--- src/rtl/serial_digit_adder_pkg.sv ---
// -----------------------------------------------------------------------------
// serial_adder_pkg
//
// Shared definitions for the serial digit adder:
//   state_t    - controller states (IDLE, RUN, DONE)
//   idx_width  - width of a counter that must count 0 .. n-1 (at least 1 bit)
//   cfg_ok     - elaboration-time legality of a WIDTH/DIGIT pair
// -----------------------------------------------------------------------------
package serial_adder_pkg;

  typedef enum logic [1:0] {
    IDLE = 2'd0,
    RUN  = 2'd1,
    DONE = 2'd2
  } state_t;

  // A single-step operation still needs a 1-bit index so the port of the
  // counter never collapses to zero width.
  function automatic int idx_width(input int n);
    return (n > 1) ? $clog2(n) : 1;
  endfunction

  // The operand must split into a whole number of non-empty digits.
  function automatic bit cfg_ok(input int width, input int digit);
    return (digit >= 1) && (width >= digit) && ((width % digit) == 0);
  endfunction

endpackage

--- src/rtl/serial_digit_adder_digit.sv ---
// -----------------------------------------------------------------------------
// full_adder / digit_adder
//
// digit_adder is the single arithmetic slice of the serial adder: a purely
// combinational DIGIT-bit ripple chain of full_adder cells.
//
// digit_adder ports:
//   a, b  [DIGIT]  digit operands
//   cin            carry into bit 0
//   sum   [DIGIT]  digit sum
//   cout           carry out of the top bit
//   cmsb           carry into the top bit (for two's-complement overflow)
// -----------------------------------------------------------------------------
module full_adder (
  input  logic a,
  input  logic b,
  input  logic ci,
  output logic s,
  output logic co
);
  assign s  = a ^ b ^ ci;
  assign co = (a & b) | (ci & (a ^ b));
endmodule

module digit_adder #(
  parameter int DIGIT = 4
) (
  input  logic [DIGIT-1:0] a,
  input  logic [DIGIT-1:0] b,
  input  logic             cin,
  output logic [DIGIT-1:0] sum,
  output logic             cout,
  output logic             cmsb
);

  // c[i] is the carry into bit i; c[DIGIT] leaves the slice.
  logic [DIGIT:0] c;

  assign c[0] = cin;

  for (genvar i = 0; i < DIGIT; i++) begin : g_bit
    full_adder u_fa (
      .a  (a[i]),
      .b  (b[i]),
      .ci (c[i]),
      .s  (sum[i]),
      .co (c[i+1])
    );
  end

  assign cout = c[DIGIT];
  assign cmsb = c[DIGIT-1];

endmodule

--- src/rtl/serial_digit_adder.sv ---
// -----------------------------------------------------------------------------
// serial_digit_adder
//
// Handshaked add/subtract unit that walks a WIDTH-bit operand pair through a
// single DIGIT-bit ripple slice, least-significant digit first, holding the
// carry in a flop between digits. N = WIDTH/DIGIT edges per operation.
//
// Ports:
//   clock             rising-edge clock
//   reset             synchronous, active-high
//   start             request; taken only on an edge where ready = 1
//   sub               0: p + q, 1: p - q (sampled with start)
//   p, q   [WIDTH]    operands (sampled with start)
//   ready             unit can accept start this cycle (IDLE or DONE)
//   done              one-cycle pulse: result/overflow were just updated
//   result [WIDTH+1]  {carry-out, sum}; for sub, bit WIDTH = 1 means no borrow
//   overflow          two's-complement overflow of the WIDTH-bit sum
// -----------------------------------------------------------------------------
module serial_digit_adder
  import serial_adder_pkg::*;
#(
  parameter int WIDTH = 16,
  parameter int DIGIT = 4
) (
  input  logic             clock,
  input  logic             reset,
  input  logic             start,
  input  logic             sub,
  input  logic [WIDTH-1:0] p,
  input  logic [WIDTH-1:0] q,
  output logic             ready,
  output logic             done,
  output logic [WIDTH:0]   result,
  output logic             overflow
);

  localparam int N  = WIDTH / DIGIT;
  localparam int IW = idx_width(N);

  localparam logic [IW-1:0] LAST_IDX = IW'(N - 1);

  if (!cfg_ok(WIDTH, DIGIT)) begin : g_cfg_error
    $error("serial_digit_adder: WIDTH must be a non-zero multiple of DIGIT");
  end

  // ---------------------------------------------------------------------------
  // State
  // ---------------------------------------------------------------------------
  state_t           state_q, state_d;

  logic [WIDTH-1:0] op_p;     // operand A, shifted right one digit per step
  logic [WIDTH-1:0] op_q;     // operand B (already inverted for sub), shifted
  logic [WIDTH-1:0] shadow;   // sum digits enter at the top, shift down
  logic             carry;
  logic [IW-1:0]    idx;

  // ---------------------------------------------------------------------------
  // Datapath slice
  // ---------------------------------------------------------------------------
  logic [DIGIT-1:0] dsum;
  logic             dcout;
  logic             dcmsb;

  digit_adder #(.DIGIT(DIGIT)) u_digit (
    .a    (op_p[DIGIT-1:0]),
    .b    (op_q[DIGIT-1:0]),
    .cin  (carry),
    .sum  (dsum),
    .cout (dcout),
    .cmsb (dcmsb)
  );

  // Shadow after this step: new digit on top, everything else one digit down.
  // Concatenate-then-select keeps this legal when DIGIT equals WIDTH.
  logic [WIDTH+DIGIT-1:0] shadow_cat;
  logic [WIDTH-1:0]       shadow_nx;

  assign shadow_cat = {dsum, shadow};
  assign shadow_nx  = shadow_cat[WIDTH+DIGIT-1:DIGIT];

  logic accept;
  logic last_digit;

  assign ready      = (state_q != RUN);
  assign done       = (state_q == DONE);
  assign accept     = start && ready;
  assign last_digit = (state_q == RUN) && (idx == LAST_IDX);

  // ---------------------------------------------------------------------------
  // Controller
  // ---------------------------------------------------------------------------
  // NOTE: sequential state uses non-blocking assignment so every flop samples
  // the pre-edge values of the others, independent of statement order.
  always_ff @(posedge clock) begin
    if (reset) state_q <= IDLE;
    else       state_q <= state_d;
  end

  // NOTE: state_d gets its hold value before the case so no path through this
  // block leaves it unassigned, which would infer a latch.
  always_comb begin
    state_d = state_q;
    unique case (state_q)
      IDLE: if (start)      state_d = RUN;
      RUN:  if (last_digit) state_d = DONE;
      DONE: state_d = start ? RUN : IDLE;
      default: state_d = IDLE;
    endcase
  end

  // ---------------------------------------------------------------------------
  // Operand, shadow, carry, index and output registers
  // ---------------------------------------------------------------------------
  // NOTE: the operand and shadow registers are reset along with everything
  // else; they are few flops, and it keeps a mid-run reset from leaving any
  // trace of the discarded operation in simulation or in X-propagation.
  always_ff @(posedge clock) begin
    if (reset) begin
      op_p     <= '0;
      op_q     <= '0;
      shadow   <= '0;
      carry    <= 1'b0;
      idx      <= '0;
      result   <= '0;
      overflow <= 1'b0;
    end else if (accept) begin
      // Subtraction is p + ~q + 1: invert q here and seed the carry with 1.
      op_p  <= p;
      op_q  <= sub ? ~q : q;
      carry <= sub;
      idx   <= '0;
    end else if (state_q == RUN) begin
      op_p   <= op_p >> DIGIT;
      op_q   <= op_q >> DIGIT;
      shadow <= shadow_nx;
      carry  <= dcout;
      idx    <= idx + IW'(1);
      if (last_digit) begin
        result   <= {dcout, shadow_nx};
        overflow <= dcmsb ^ dcout;
      end
    end
  end

endmodule

--- config.mk ---
export PLATFORM = ihp-sg13g2
export DESIGN_NAME = serial_digit_adder
export DESIGN_NICKNAME = d
export VERILOG_FILES = /design/src/rtl/serial_digit_adder_pkg.sv /design/src/rtl/serial_digit_adder_digit.sv /design/src/rtl/serial_digit_adder.sv
export SDC_FILE = /design/constraint.sdc
export NUM_CORES = 1
export LEC_CHECK = 0
export BUFFER_PORTS_ARGS = -buffer_cell sg13g2_buf_2
export CAP_MARGIN = 20
export CORE_ASPECT_RATIO = 1.2
export CORE_MARGIN = 18
export CORE_UTILIZATION = 36
export DETAILED_ROUTE_END_ITERATION = 8
export GPL_ROUTABILITY_DRIVEN = 0
export GPL_TIMING_DRIVEN = 1
export PLACE_DENSITY = 0.53
export SYNTH_ARGS = -nofsm -noshare
export SYNTH_HDL_FRONTEND = slang
export SYNTH_SLANG_ARGS = --single-unit
--- constraint.sdc ---
create_clock -name clock -period 1.4 [get_ports clock]
set_clock_uncertainty 0.15 [all_clocks]
set_input_delay 0.28 -clock clock [delete_from_list [all_inputs] [get_ports clock]]
set_output_delay 0.28 -clock clock [all_outputs]
set_load 0.1 [all_outputs]
==> results of run 1 <==
layer usage:
layer | vias to the layer above | track usage [%] | wire length [um]
Metal3 | 13 | 8.85 | 4790
Metal5 | - | 0 | 0
Metal1 | 1619 | - | -
Metal4 | 0 | 0 | 72
Metal2 | 1237 | 15.2 | 6770
through the flow:
stage | area, um2 | utilization, % | worst slack [ps]
3_5_place_dp | 7380 | 42.5 | 164
2_1_floorplan | 6870 | - | 147
4_1_cts | 8220 | 47.3 | 0.638
3_3_place_gp | 7380 | 42.5 | 192
6_report | 8240 | 47.4 | 73.3
5_1_grt | 8240 | 47.4 | 5.81
logic make-up (layout without fill, tap and decap cells):
kind of cell           after synthesis  count (layout)  synth area share, %
flip-flops                          67              67                 51.4
XOR/XNOR                            23              23                 5.22
multiplexers                        12              12                 3.44
AO/OA/AOI/OAI                       81              81                 12.0
other                                1              67                0.114
buffers and inverters               37             129                 5.59
AND/OR/NAND/NOR                    180             180                 22.3
placed cells by master (no fill, tap or decap), types with 3 or more instances in the layout:
| cell type | Yosys | final |
|---|---|---|
| xnor2_1 | 20 | 20 |
| a21oi_1 | 62 | 62 |
| tiehi | 1 | 67 |
| buf_2 | 12 | 63 |
| o21ai_1 | 12 | 12 |
| nor3_1 | 21 | 21 |
| mux2_1 | 11 | 11 |
| nand3_1 | 4 | 4 |
| nand2_1 | 83 | 83 |
| inv_1 | 3 | 16 |
| buf_16 | 0 | 17 |
| and2_1 | 6 | 6 |
| buf_1 | 10 | 26 |
| nor2_1 | 54 | 54 |
| dfrbpq_1 | 67 | 67 |
| xor2_1 | 3 | 3 |
worst max-delay path: stages (launching register included):
cell      delay [ps]
dfrbpq_1         190
inv_2             40
nor2_2            90
inv_4             60
buf_2            120
buf_16           100
layout make-up:
type,instances,share of cell area [%]
Timing Repair Buffer,94,10.6
Tie cell,67,5.90
Multi-Input combinational cell,296,33.3
Clock buffer,17,9.09
Inverter,5,0.418
Clock inverter,13,0.859
Sequential cell,67,39.8
where the power goes:
part           switching, mW  internal [mW]
clock network          0.697           1.73
logic                  0.218          0.175
registers             0.0514           2.71
what timing repair did:
| action | 4_1_cts | 5_1_grt |
|---|---|---|
| endpoints found under the setup margin | 1 | 1 |
| resized for setup | 1 | 1 |
| hold buffers | 1 | 0 |
| endpoints found under the hold margin | 1 | 0 |
| pin swaps | 1 | 1 |
| setup buffers | 0 | 2 |
sequential cells by signal (all words and copies together), names as in the netlist:
register and cells:
op_p 16, op_q 16, carry 1, shadow 12, overflow 1, idx 2, state_q 2, result 17
worst paths after layout:
| kind | start | end | slack, ps | cells after the start |
|---|---|---|---|---|
| min | p[13] | op_p[13]$_SDFFE_PP0P_ | 60 | 4 |
| max reg2reg | op_p[0]$_SDFFE_PP0P_ | carry$_SDFFE_PP0P_ | 180 | 5 |
| max | state_q[0]$_SDFFE_PP0P_ | ready | 70 | 5 |
| min reg2reg | result[0]$_SDFFE_PP0P_ | result[0]$_SDFFE_PP0P_ | 140 | 2 |
==> impl_results.md, run 1 <==
- Worst Path Arrival: 900 ps
- Detail Route Antenna Nets: 0
- TritonCTS clock tree: built
- IO Count: 56
- Area of the mapped netlist: 6390 um2
- Fmax: 0.754 GHz
- Total clock sinks: 67
- Vias in the first global route: 3,030
- Top-area cell type share of the netlist area: 51.4%
- Max Slew Vio Count: 0
- Initial drt markers: 90
- Routed vias/inst: 5.13
- Status: complete, but fails checks
- TritonRoute pass-1 iters: 4
- Cell with the most instances after synthesis: nand2_1
- Cell taking the most area after synthesis: dfrbpq_1
- Fin Hold WS: 57.5 ps
- Synth cell count leaders: nand2_1, dfrbpq_1, a21oi_1
- Required time of the critical path: 970 ps
- Buffers added on ports: 55
- Max Cap Viol: 0
- Fillers: 1,069
- Pwr Density: 678 nW/um2
- TAP cells: 0
- Max-fanout violation count: 1
- Initial antenna violation count: 0
- Core ar.: 17,400 um2
- Die width: 158 um
- Worst-Skew Late Latency: 300 ps
- First-pass GRT wire length: 18,800 um
- Number of synthesized register bits: 67
- Pin count of the biggest net entering global routing: 17
- Ant diodes: 0
- Register area: 3280 um2
- Fin Setup TNS: 0 ps
- Synth cell types: 33
- Hold Path Class: in -> reg
- Clock Root Buffer: buf_8
- Ratio of cells with drive above 1 in the final layout: 16.8%
- FP Rows: 38
- Die height: 182 um
- Failing checks: fanout limit
- Worst setup path class: reg -> out
- GRT Overall Usage: 5.87%
- Final #Nets: 584
- Die footprint: 28,700 um2
- Synth top area cells: dfrbpq_1, nand2_1, a21oi_1
- CTS clk-pin slew, worst paths: 30 ps
- # setup viols final: 0
- Critical Path End Type: output port
- Endpoints failing hold: 0
- Setup crit start kind: flip-flop
- Via count: 2,869
- Syn. warnings: 1
- Total CTS buffers: 17
- DRT Wirelength: 11,600 um
- Max VDD drop: 16.9 mV
- DP Wirelength: 8960 um
- Placed cells: 526
- Slew HR: 89.2%
- Multi-input gate area: 2740 um2
- Post-synthesis sequential area ratio: 51.4%
- H-Tree Depth: 4
- Post-route DRC: 0
- Clock tree buffer depth: 2
- GRT Residual Overflow: 0
- Avg Inst Size Synth: 15.9 um2
- Routed WL per cell: 20.8 um
- Worst-margin pin slew: 270 ps
- RSZ-0062 raised after global routing: false
- Worst-path maximum fanout: 8
- Initial Util: 36.8%
- Pleak: 610 nW
- Predominant post-synthesis flop cell: dfrbpq_1
- Fin cells: 559
- Syn-to-layout area delta: 29.0%
- Period utilization: 94.8%
- Total power draw: 5.59 mW
- Post-route minimum period: 1330 ps
- Synthesized instance count: 401
Note: power is estimated with default switching activity, not from simulation.
==> run 2, diff against run 1 <==
--- a/config.mk
+++ b/config.mk
@@ -16,4 +16,5 @@
 export PLACE_DENSITY = 0.53
 export SYNTH_ARGS = -nofsm -noshare
 export SYNTH_HDL_FRONTEND = slang
+export SYNTH_HIERARCHICAL = 1
 export SYNTH_SLANG_ARGS = --single-unit
==> run 2 against run 1 <==
  * The run still ends with fanout limit unresolved
  * Cell count rose by 1.1%
  * Synthesized area rose by 3.9%
  * Wire length rose by 4.8%
  * Clock power barely moved
  * Largest power group unchanged
  * Highest routed layer unchanged
==> impl_results.md, run 2 <==
- Status: complete, but fails checks (unchanged)
- Failing checks: fanout limit (unchanged)
- Post-route DRC: 0 (unchanged)
- Initial antenna violation count: 0 (unchanged)
- Worst R2R Start: carry$_SDFFE_PP0P_ (was op_p[0]$_SDFFE_PP0P_)
- Fmax: 0.733 GHz (was 0.754 GHz)
- Most flop-heavy register: result (unchanged)
- Avg Inst Size Synth: 17.4 um2 (was 15.9 um2)
- GRT Residual Overflow: 0 (unchanged)
- Area of the mapped netlist: 6640 um2 (was 6390 um2)
- DRT Wirelength: 12,200 um (was 11,600 um)
- Required time of the critical path: 1410 ps (was 970 ps)
- Worst-margin pin slew: 320 ps (was 270 ps)
- Synthesized instance count: 382 (was 401)
- Hold_sp: p[13] (unchanged)
- Setup crit start kind: flip-flop (unchanged)
- Total power draw: 5.65 mW (was 5.59 mW)
- Critical Path Sink: overflow$_SDFFE_PP0P_ (was ready)
- Via count: 2,928 (was 2,869)
- Total clock sinks: 67 (unchanged)
- WL Metal2: 7260 um (was 6770 um)
- Commonest cells after routing, fill and taps aside: tiehi, dfrbpq_1, buf_2 (was nand2_1, dfrbpq_1, tiehi)
- Place WS: -24.1 ps (was 164 ps)
- Cell taking the most area after synthesis: dfrbpq_1 (unchanged)
- Hold Path Class: in -> reg (unchanged)
- Endpoints failing hold: 0 (unchanged)
- WL Metal4: 143 um (was 72 um)
- Max reg flops: 17 (unchanged)
- Die footprint: 29,600 um2 (was 28,700 um2)
- Worst setup path class: reg -> reg (was reg -> out)
- Critical Path End Type: flip-flop (was output port)
- Final setup margin: 35.2 ps (was 73.3 ps)
- Pwr Density: 665 nW/um2 (was 678 nW/um2)
- Metal3 routed WL: 4780 um (was 4790 um)
- RSZ-0062 raised after global routing: true (was false)
- Ant diodes: 0 (unchanged)
- Initial drt markers: 101 (was 90)
- Routed vias/inst: 5.18 (was 5.13)
- Slew HR: 87.2% (was 89.2%)
- TAP cells: 0 (unchanged)
- H-Tree Depth: 4 (unchanged)
- Routed WL per cell: 21.6 um (was 20.8 um)
- Clock Root Buffer: buf_8 (unchanged)
- R2R setup slack: 40 ps (was 180 ps)
- Largest regs: result x17, op_p x16, op_q x16 (unchanged)
- Max VDD drop: 11.3 mV (was 16.9 mV)
- First-pass GRT wire length: 19,200 um (was 18,800 um)
- Most common cell after layout, fill and taps aside: tiehi (was nand2_1)
- GRT Overall Usage: 5.84% (was 5.87%)
- Syn. warnings: 8 (was 1)
- DP Wirelength: 9320 um (was 8960 um)
- CTS clk-pin slew, worst paths: 30 ps (about the same)
- IO Count: 56 (unchanged)
- Worst-Skew Late Latency: 290 ps (was 300 ps)
- Worst-path maximum fanout: 4 (was 8)
- Post-synthesis sequential area ratio: 49.4% (was 51.4%)
- Pin count of the biggest net entering global routing: 17 (unchanged)
- Vias in the first global route: 3,068 (was 3,030)
- TritonCTS clock tree: built (unchanged)
- Post-route minimum period: 1360 ps (was 1330 ps)
- Finished Core Util: 46.7% (was 47.4%)
- Synth cell count leaders: dfrbpq_1, nor2_1, a21oi_1 (was nand2_1, dfrbpq_1, a21oi_1)
- Max Cap Viol: 0 (unchanged)
- Cts hold-fix bufs: 0 (was 1)
- Die height: 185 um (was 182 um)
- Buffers added on ports: 55 (unchanged)
- Detail Route Antenna Nets: 0 (unchanged)
- Max-fanout violation count: 1 (unchanged)
- Total CTS buffers: 17 (unchanged)
- Max Slew Vio Count: 0 (unchanged)
- Cell with the most instances after synthesis: dfrbpq_1 (was nand2_1)
- Pleak: 651 nW (was 610 nW)
- Worst Path Arrival: 1380 ps (was 900 ps)
- Ratio of cells with drive above 1 in the final layout: 18.6% (was 16.8%)
- Initial Util: 36.5% (was 36.8%)
- Fin Setup TNS: 0 ps (unchanged)
- FF-to-FF path depth: 11 (was 5)
- Synth top area cells: dfrbpq_1, a21oi_1, nor2_1 (was dfrbpq_1, nand2_1, a21oi_1)
- Syn-to-layout area delta: 27.8% (was 29.0%)
- Core ar.: 18,200 um2 (was 17,400 um2)
- Predominant post-synthesis flop cell: dfrbpq_1 (unchanged)
- TritonRoute pass-1 iters: 4 (unchanged)
- R2R Path End: overflow$_SDFFE_PP0P_ (was carry$_SDFFE_PP0P_)
- Die width: 160 um (was 158 um)
- FP Rows: 39 (was 38)
- Clock tree buffer depth: 2 (unchanged)
- # setup viols final: 0 (unchanged)
- Period utilization: 97.5% (was 94.8%)
- Number of synthesized register bits: 67 (unchanged)
- Final #Nets: 590 (was 584)
- Top-area cell type share of the netlist area: 49.4% (was 51.4%)
- Critical path launch point: carry$_SDFFE_PP0P_ (was state_q[0]$_SDFFE_PP0P_)
- Synth cell types: 28 (was 33)
run 2: cell types whose count changed after synthesis, sizes merged, moves of 7 or more:
cell    before  now
a21oi       63   44
or3          1   12
nand2       84   25
nor3        23   16
nand3b       1   14
and2         6   13
nand3        4   17
nor2b        1   12
o21ai       12   30
run 2: cell families after synthesis:
group	after synthesis	share of synthesized area, %
XOR/XNOR	25	5.47
other	1	0.109
flip-flops	67	49.4
buffers and inverters	35	8.66
multiplexers	13	3.55
AND/OR/NAND/NOR	166	22.5
AO/OA/AOI/OAI	75	10.3
run 2: metrics by stage:
stage / cell area [um2] / hold WS [ps] / cells
floorplan: 7130 / 121 / 448
global placement: 7610 / 135 / 533
detailed placement: 7610 / 137 / 533
CTS: 8450 / 9.71 / 564
global route: 8480 / 16.3 / 565
finish: 8480 / 24.1 / 565
run 2: timing repair:
item | in CTS | in global routing
resized for setup | 3 | 6
endpoints found under the setup margin | 4 | 8
pin swaps | 2 | 5
setup buffers | 1 | 1
run 2: cell type report:
cell class                      count  area (um2)
Clock buffer                       17         749
Clock inverter                     13        70.8
Inverter                            2        23.6
Sequential cell                    67        3290
Tie cell                           67         486
Timing Repair Buffer              120        1060
Fill cell                        1111        9700
Multi-Input combinational cell    279        2810
run 2: worst min-delay path by stage:
| stage | endpoint | slack, ps | cells after the start |
|---|---|---|---|
| floorplan | op_q[8]$_SDFFE_PP0P_ | 120 | 2 |
| global placement | shadow[6]$_SDFFE_PP0P_ | 130 | 2 |
| detailed placement | op_q[0]$_SDFFE_PP0P_ | 140 | 2 |
| CTS | op_p[13]$_SDFFE_PP0P_ | 10 | 3 |
| global route | op_p[13]$_SDFFE_PP0P_ | 20 | 3 |
| finish | op_p[13]$_SDFFE_PP0P_ | 20 | 3 |
run 2: layer usage:
| metal | share of wire (%) | vias up | GRT usage, % |
|---|---|---|---|
| Metal5 | 0 | - | 0 |
| Metal4 | 1.2 | 0 | 0 |
| Metal3 | 39 | 28 | 8.30 |
| Metal2 | 60 | 1267 | 16.1 |
| Metal1 | - | 1633 | - |
run 2: where the power goes:
group / internal (mW) / switching, mW / total [mW]
clock network: 1.73 / 0.715 / 2.45
logic: 0.206 / 0.234 / 0.440
registers: 2.71 / 0.0443 / 2.76
total: 4.65 / 0.993 / 5.65
run 2: worst max-delay path, cell delays in order (launching register included):
cell and delay (ps):
dfrbpq_2 200, a21oi_2 70, nor2_2 90, a21oi_2 70, nor2_2 80, a21oi_2 70
nor2_2 100, a21oi_2 80, nor2_2 80, xor2_1 110, nor3_1 40, nor3_1 80
==> run 3, diff against run 2 <==
--- a/config.mk
+++ b/config.mk
@@ -10,6 +10,7 @@
 export CORE_ASPECT_RATIO = 1.2
 export CORE_MARGIN = 18
 export CORE_UTILIZATION = 36
+export CTS_CLUSTER_DIAMETER = 100
 export DETAILED_ROUTE_END_ITERATION = 8
 export GPL_ROUTABILITY_DRIVEN = 0
 export GPL_TIMING_DRIVEN = 1
==> constraint.sdc (replaced) <==
create_clock -name clock -period 1.4 [get_ports clock]
set_clock_uncertainty 0.15 [all_clocks]
set_input_delay 0.07 -clock clock [delete_from_list [all_inputs] [get_ports clock]]
set_output_delay 0.07 -clock clock [all_outputs]
set_load 0.1 [all_outputs]
==> run 3 against run 2 <==
  * Wire length about the same
  * Clock power about the same
  * The flow still finishes with violations (fanout limit)
  * Utilization up 2.8 points
  * Cell count up 6.4%
  * Critical path type unchanged
  * Sequential cell count unchanged
  * Sequential power about the same
  * Non-clock buffer count up 36
  * First-iteration DRC count down 20%
  * Die area unchanged
==> impl_results.md, run 3 (synthesis results as in run 2) <==
- FP Rows: 39 (unchanged)
- Buffers added on ports: 55 (unchanged)
- Max VDD drop: 7.74 mV (was 11.3 mV)
- Final setup margin: 22.4 ps (was 35.2 ps)
- Max Cap Viol: 0 (unchanged)
- Endpoints failing hold: 0 (unchanged)
- Clock power frac: 43.1% (was 43.4%)
- Routed vias/inst: 5.03 (was 5.18)
- Pin count of the biggest net entering global routing: 17 (unchanged)
- WL Metal2: 7190 um (was 7260 um)
- Clock tree buffer depth: 2 (unchanged)
- Worst-margin pin slew: 298 ps (was 320 ps)
- TAP cells: 0 (unchanged)
- IO Count: 56 (unchanged)
- RSZ-0062 raised after global routing: true (unchanged)
- Switching Share: 17.5% (was 17.6%)
- Worst Path Arrival: 1400 ps (was 1380 ps)
- Commonest cells after routing, fill and taps aside: tiehi, dfrbpq_1, buf_2 (unchanged)
- Switching power: 995 uW (was 993 uW)
- Comb pwr share: 8.5% (was 7.8%)
- Most flop-heavy register: result (unchanged)
- TritonRoute pass-1 iters: 4 (unchanged)
- Pleak: 626 nW (was 651 nW)
- Pwr Density: 633 nW/um2 (was 665 nW/um2)
- Routed WL per cell: 20.3 um (was 21.6 um)
- Ant diodes: 0 (unchanged)
- Initial Util: 36.5% (unchanged)
- Post-route minimum period: 1380 ps (was 1360 ps)
- Die width: 160 um (unchanged)
- Ratio of cells with drive above 1 in the final layout: 16.5% (was 18.6%)
- Status: complete, but fails checks (unchanged)
- CTS clk-pin slew, worst paths: 30 ps (about the same)
- Clock Root Buffer: buf_8 (unchanged)
- Seq pwr share: 48.4% (was 48.8%)
- First-pass GRT wire length: 19,700 um (was 19,200 um)
- Die height: 185 um (unchanged)
- Hold Path Class: in -> reg (unchanged)
- Detail Route Antenna Nets: 0 (unchanged)
- Die footprint: 29,600 um2 (unchanged)
- Required time of the critical path: 1420 ps (was 1410 ps)
- Max reg flops: 17 (unchanged)
- Final #Nets: 626 (was 590)
- Worst R2R Start: op_q[0]$_SDFFE_PP0P_ (was carry$_SDFFE_PP0P_)
- Largest regs: result x17, op_p x16, op_q x16 (unchanged)
- Internal Pwr Total: 4.69 mW (was 4.65 mW)
- Metal3 routed WL: 4890 um (was 4780 um)
- DP Wirelength: 9230 um (was 9320 um)
- Via count: 3,024 (was 2,928)
- Max-fanout violation count: 1 (unchanged)
- Initial antenna violation count: 0 (unchanged)
- Period utilization: 98.4% (was 97.5%)
- Slew HR: 88.1% (was 87.2%)
- Critical path launch point: op_q[0]$_SDFFE_PP0P_ (was carry$_SDFFE_PP0P_)
- Final Cell Area: 8990 um2 (was 8480 um2)
- DRT Wirelength: 12,200 um (about the same)
- Worst setup path class: reg -> reg (unchanged)
- Max Slew Vio Count: 0 (unchanged)
- Syn-to-layout area delta: 35.4% (was 27.8%)
- Worst-path maximum fanout: 4 (unchanged)
- Hold_sp: start (was p[13])
- Post-route DRC: 0 (unchanged)
- Total clock sinks: 67 (unchanged)
- Failing checks: fanout limit (unchanged)
- # setup viols final: 0 (unchanged)
- Setup crit start kind: flip-flop (unchanged)
- Most common cell after layout, fill and taps aside: tiehi (unchanged)
- R2R setup slack: 20 ps (was 40 ps)
- TritonCTS clock tree: built (unchanged)
- Vias in the first global route: 3,220 (was 3,068)
- Total CTS buffers: 17 (unchanged)
- Place WS: -41.4 ps (was -24.1 ps)
- GRT Residual Overflow: 0 (unchanged)
- H-Tree Depth: 4 (unchanged)
- WL Metal4: 115 um (was 143 um)
- Total power draw: 5.69 mW (was 5.65 mW)
- Core ar.: 18,200 um2 (unchanged)
- Fin Hold WS: 14.7 ps (was 24.1 ps)
- GRT Overall Usage: 5.91% (was 5.84%)
- Critical Path End Type: flip-flop (unchanged)
- Worst-Skew Late Latency: 300 ps (was 290 ps)
- Placed instance area: 7560 um2 (was 7610 um2)
- Initial drt markers: 81 (was 101)
- Fmax: 0.726 GHz (was 0.733 GHz)
[run 3: cell count changes in the layout (fill, tap and decap cells not counted), sizes merged]
cell,change
buf,+2
dlygate4sd3,+34
[run 3: worst paths after layout]
| kind | endpoint | cells past startpoint |
|---|---|---|
| max | overflow$_SDFFE_PP0P_ | 11 |
| min | op_p[4]$_SDFFE_PP0P_ | 4 |
| max reg2reg | overflow$_SDFFE_PP0P_ | 11 |
| min reg2reg | op_q[4]$_SDFFE_PP0P_ | 2 |
[run 3: timing repair]
| action | CTS | global route |
|---|---|---|
| setup buffers | 1 | 2 |
| hold buffers | 34 | 0 |
| pin swaps | 2 | 5 |
| endpoints found under the hold margin | 32 | 0 |
| setup endpoints to repair | 2 | 6 |
| resized for setup | 5 | 3 |
[run 3: power groups by stage]
stage               Sequential, mW  Combinational (mW)  Clock (mW)
floorplan                     2.76               0.355           0
global placement              2.77               0.414           0
detailed placement            2.77               0.417           0
CTS                           2.75               0.481        2.50
global route                  2.76               0.540        2.59
finish                        2.75               0.484        2.45
[run 3: area by class of cell]
type	instances	area [um2]
multi-input combinational	279	2820
clock buffer	17	749
tie	67	486
timing repair buffer	156	1550
fill	1090	9200
sequential	67	3290
clock inverter	13	70.8
inverter	2	23.6
[run 3: per-layer routing]
| layer | part of all wire, % | vias to the layer above | track usage, % |
|---|---|---|---|
| Metal5 | 0 | - | 0 |
| Metal4 | 0.94 | 0 | 0.156 |
| Metal3 | 40 | 12 | 8.64 |
| Metal2 | 59 | 1317 | 15.8 |
| Metal1 | - | 1695 | - |
[run 3: critical path, stage by stage, from the launching register on]
cell and delay (ps):
dfrbpq_2 200, a21oi_2 60, nor2_2 90, a21oi_2 70, nor2_2 90, a21oi_2 70
nor2_2 100, a21oi_2 80, nor2_2 80, xor2_1 120, nor3_1 50, nor3_1 80
[run 3: metrics by stage]
stage,utilization [%],instances,setup TNS (ps)
final,49.4,601,0
after global routing,49.4,601,-254
after CTS,49.2,599,0
after detailed placement,41.5,534,-58.7
after global placement,41.5,534,0
after floorplan,-,448,0
